<file path="src/rtl/fifo_pkg.sv">
// Shared definitions for the FIFO and its registered read-side adapter.
// Holds the reader skid depth and the reader occupancy counter type.
package fifo_pkg;

  localparam int READER_DEPTH = 2;

  typedef logic [$clog2(READER_DEPTH+1)-1:0] occ_t;

  // Occupancy after one cycle: one word may land and one may leave.
  function automatic occ_t occ_next(input occ_t occ, input logic wr, input logic rd);
    return occ_t'(occ + occ_t'(wr) - occ_t'(rd));
  endfunction

  // A new pop is allowed only if every word already owed to the buffer still fits.
  function automatic logic room_avail(input occ_t occ, input logic inflight, input logic deq);
    logic [2:0] w_need;
    w_need = {1'b0, occ} + {2'b00, inflight} - {2'b00, deq};
    return w_need < 3'(READER_DEPTH);
  endfunction

endpackage

</file>
<file path="src/rtl/fifo_reader.sv">
// Converts a FIFO with registered read data into a valid/ready stream with a
// 2-entry skid buffer. Optional flush port enabled by macro FIFO_READER_FLUSH_EN.
module fifo_reader
  import fifo_pkg::*;
#(
  parameter int WIDTH = 32
) (
  input  logic             clk_i,
  input  logic             rst_ni,
`ifdef FIFO_READER_FLUSH_EN
  input  logic             flush_i,
`endif
  input  logic             fifo_empty_i,
  input  logic [WIDTH-1:0] fifo_data_i,
  output logic             fifo_pop_o,
  output logic             m_valid_o,
  output logic [WIDTH-1:0] m_data_o,
  input  logic             m_ready_i
);

  logic [WIDTH-1:0] r_buf [READER_DEPTH];
  occ_t             r_occ;
  logic             r_inflight;
  logic             r_wr_ptr;
  logic             r_rd_ptr;
  logic             r_run;

  logic             w_flush;
  logic             w_deq;
  logic             w_wr;
  logic             w_pop;

`ifdef FIFO_READER_FLUSH_EN
  assign w_flush = flush_i;
`else
  assign w_flush = 1'b0;
`endif

  // r_run holds off popping until the first edge after reset release.
  assign w_deq      = m_valid_o && m_ready_i;
  assign w_wr       = r_inflight && !w_flush;
  assign w_pop      = r_run && !fifo_empty_i && !w_flush
                      && room_avail(r_occ, r_inflight, w_deq);
  assign fifo_pop_o = w_pop;

  assign m_valid_o  = (r_occ != '0);
  assign m_data_o   = m_valid_o ? r_buf[r_rd_ptr] : '0;

  // Control stage: occupancy, pointers and the pop-to-data in-flight marker.
  always_ff @(posedge clk_i or negedge rst_ni) begin
    if (!rst_ni) begin
      r_occ      <= '0;
      r_inflight <= 1'b0;
      r_wr_ptr   <= 1'b0;
      r_rd_ptr   <= 1'b0;
      r_run      <= 1'b0;
    end else begin
      r_run      <= 1'b1;
      r_inflight <= w_pop;
      if (w_flush) begin
        r_occ    <= '0;
        r_wr_ptr <= 1'b0;
        r_rd_ptr <= 1'b0;
      end else begin
        r_occ <= occ_next(r_occ, w_wr, w_deq);
        if (w_wr) begin
          r_wr_ptr <= ~r_wr_ptr;
        end
        if (w_deq) begin
          r_rd_ptr <= ~r_rd_ptr;
        end
      end
    end
  end

  // Data stage: capture the FIFO's registered read word one cycle after the pop.
  always_ff @(posedge clk_i) begin
    if (w_wr) begin
      r_buf[r_wr_ptr] <= fifo_data_i;
    end
  end

endmodule

</file>
<file path="config.mk">
export PLATFORM = ihp-sg13g2
export DESIGN_NAME = fifo_reader
export DESIGN_NICKNAME = d
export VERILOG_FILES = /design/src/rtl/fifo_pkg.sv /design/src/rtl/fifo_reader.sv
export SDC_FILE = /design/constraint.sdc
export NUM_CORES = 1
export LEC_CHECK = 0
export BUFFER_PORTS_ARGS = -buffer_cell sg13g2_buf_4
export CORE_MARGIN = 24
export CORE_UTILIZATION = 43
export DETAILED_ROUTE_END_ITERATION = 10
export PLACE_DENSITY_LB_ADDON = 0.2
export SYNTH_ARGS = -nofsm -noshare
export SYNTH_HDL_FRONTEND = slang
export SYNTH_SLANG_ARGS = --single-unit
</file>
<file path="constraint.sdc">
create_clock -name clk_i -period 1.5 [get_ports clk_i]
set_clock_uncertainty 0.2 [all_clocks]
set_input_delay 0.075 -clock clk_i [delete_from_list [all_inputs] [get_ports clk_i]]
set_output_delay 0.075 -clock clk_i [all_outputs]
set_load 0.05 [all_outputs]
</file>
==> flow_metrics.env <==
export IMPL_cp_startpoint="r_rd_ptr"
export IMPL_multi_input_area_um2=2170
export IMPL_synth_seq_cells=70
export IMPL_synth_top_area_cell="dfrbpq_1"
export IMPL_remaining_drc_errors=0
export IMPL_criticalPathCategory="reg2out"
export IMPL_cellPowerDensity_nw_per_um2=949
export IMPL_start_util_pct=44.6
export IMPL_p_total_mw=8.00
export IMPL_yosys_area_share_simple_pct=10.6
export IMPL_cts_sinks=70
export IMPL_grt_pass1_wl_mm=17.0
export IMPL_rr_startpoint="r_inflight"
export IMPL_failed_checks="max-fanout violations"
export IMPL_fin_tns_setup_ns=0
export IMPL_seq_area_frac_synth_pct=57.9
export IMPL_clk_pin_slew_ns=0.03
export IMPL_core_area_um2=13300
export IMPL_synth_compound_area_share_pct=5.27
export IMPL_grt_usage_pct=5.69
export IMPL_grt_setup_unrepaired="yes"
export IMPL_drv_cap=0
export IMPL_crit_arrival_ns=1.13
export IMPL_place_area_um2=7340
export IMPL_syn_to_final_growth_pct=42.2
export IMPL_netlist_instances=266
export IMPL_hpwlAfterDp_mm=8.41
export IMPL_grt_overflow=0
export IMPL_synth_top_cell_area_share_pct=57.9
export IMPL_cts_tree="built"
export IMPL_ant_nets=0
export IMPL_num_rows=30
export IMPL_fmax_ghz=0.713
export IMPL_yosysWarnings=1
export IMPL_antenna_found_initial=0
export IMPL_hold_slack_ns=0.0760
export IMPL_nets=506
export IMPL_synth_mux_area_share_pct=20.0
export IMPL_setup_viol=0
export IMPL_status="complete, but fails checks"
export IMPL_rr_endpoint="r_buf[0][7]"
export IMPL_required_ns=1.22
export IMPL_avgSynthCellArea_um2=22.3
export IMPL_grt_pass1_vias=2641
export IMPL_min_path_type="reg2reg"
export IMPL_drv_slew=0
export IMPL_finalCriticalPeriod_ns=1.40
export IMPL_path_max_fanout=8
export IMPL_portBuffers=69
export IMPL_io_pins=70
export IMPL_die_y_um=165
export IMPL_cts_made_buffers=17
export IMPL_fin_cells=478
export IMPL_p_leak_nw=372
export IMPL_synthXorXnorAreaFrac_pct=0.735
export IMPL_rr_worst_depth=3
export IMPL_final_area_um2=8430
export IMPL_synth_area_top_cells="dfrbpq_1 58%, mux2_1 19%, nand2b_1 5.2%, a21oi_1 5.1%, nand2_1 4.2%"
export IMPL_drv_fanout=1
export IMPL_worstMarginPinSlew_ns=0.224
export IMPL_viasPerCell=4.76
export IMPL_synth_most_common_cell="dfrbpq_1"
export IMPL_ff2ff_setup_slack_ns=0.23
export IMPL_synth_area_um2=5920
export IMPL_synth_comb_area_leader="multiplexers"
export IMPL_endpoint_kind="output port"
export IMPL_seqCellArea_um2=3430
export IMPL_peakVddDrop_v=0.00877
export IMPL_finalCritPeriodShare_pct=93.5
export IMPL_final_layout_size_suffix_gt1_share_pct=22.4
export IMPL_fp_dieW_um=165
export IMPL_relSlewSlack_pct=91.1
export IMPL_clockRootBuffer="buf_4"
export IMPL_vias=2273
export IMPL_dr_pass1_iters=4
export IMPL_dp_cells=413
export IMPL_crit_path_end="m_data_o[21]"
export IMPL_gp_congestion=0.484
export IMPL_wl_per_cell_um=22.4
export IMPL_ys_types=22
export IMPL_htreeDepth=4
export IMPL_yosys_most_used_dff="dfrbpq_1"
export IMPL_clock_path_buffers=2
export IMPL_routed_wl_mm=10.7
export IMPL_drt_initial_drc_count=57
export IMPL_dieArea_um2=27300
export IMPL_hold_viol=0
export IMPL_startpoint_type="register"
export IMPL_fillers=658
export IMPL_clkLatencyLatePin_ns=0.33
export IMPL_grt_max_degree=17
export IMPL_taps=0
export IMPL_num_antenna_cells=0
export IMPL_ys_top_cells_by_count="70 x dfrbpq_1, 63 x mux2_1, 34 x nand2_1, 34 x nand2b_1, 33 x a21oi_1"
## per-stage QoR
| step | setup WS (ns) | utilization [%] |
|---|---|---|
| floorplan | 0.282 | - |
| global placement | 0.261 | 55.3 |
| detailed placement | 0.228 | 55.3 |
| CTS | 0.0163 | 63.0 |
| global route | -0.00738 | 63.4 |
| finish | 0.0976 | 63.4 |
## worst max-delay path, stage by stage, from the launching register on
cell and delay (ns):
dfrbpq_1 0.18, buf_2 0.12, buf_1 0.13, nand2b_1 0.10, a21oi_1 0.14, buf_8 0.13
## timing repair
item | in CTS | in global routing
resized for setup | 5 | 9
hold endpoints to repair | 74 | 0
pin swaps | 0 | 1
hold buffers | 35 | 0
setup buffers | 0 | 3
setup endpoints to repair | 11 | 19
## power breakdown
group          internal (mW)  switching [mW]  total, mW
sequential              3.74           0.308       4.05
clock                  0.823           0.519       1.34
combinational           1.32            1.29       2.61
total                   5.88            2.12       8.00
## final cells by class
cell class | count | share of cell area [%]
clock buffers | 17 | 4.65
clock inverters | 10 | 0.646
inverters | 1 | 0.0646
multi-input cells | 177 | 25.8
flip-flops and latches | 70 | 40.7
tie cells | 65 | 5.60
repair buffers | 138 | 22.5
## placed cells by master, fill, tap and decap left out, types with 2 or more instances in the layout
master / Yosys / final
nand2_1: 34 / 34
a21oi_1: 33 / 32
dlygate4sd3_1: 0 / 35
buf_8: 4 / 20
inv_1: 1 / 11
dfrbpq_2: 0 / 2
buf_2: 6 / 10
buf_4: 0 / 69
mux2_2: 2 / 2
dfrbpq_1: 70 / 68
mux2_1: 63 / 63
buf_1: 4 / 21
tiehi: 1 / 65
nand2b_1: 34 / 34
xnor2_1: 2 / 2
## worst min-delay path by stage
stage,startpoint,to,slack [ns],depth (start not counted)
finish,r_run,r_inflight,0.08,2
global route,r_run,r_inflight,0.09,2
CTS,r_run,r_inflight,0.08,2
detailed placement,r_run,r_inflight,0.07,2
global placement,r_run,r_inflight,0.07,2
floorplan,rst_ni,r_inflight,-0.03,0
## metal layers
metal / routed length, um / global-route usage, % / vias up
Metal2: 5870 / 13.9 / 955
Metal3: 4840 / 9.35 / 6
Metal4: 20 / 0 / 0
Metal1: - / - / 1312
Metal5: 0 / 0 / -
## logic make-up (layout without fill, tap and decap cells)
family / after synthesis / after routing
simple gates: 75 / 75
flops: 70 / 70
mux: 65 / 65
compound gates: 34 / 34
buf+inv: 18 / 166
xor+xnor: 3 / 3
other cells: 1 / 65
## sequential cells by signal (all words and copies together), names as in the netlist
signal,cells
r_inflight,1
r_run,1
r_rd_ptr,1
r_wr_ptr,1
r_buf,64
r_occ,2
Note: power is estimated with default switching activity, not from simulation.
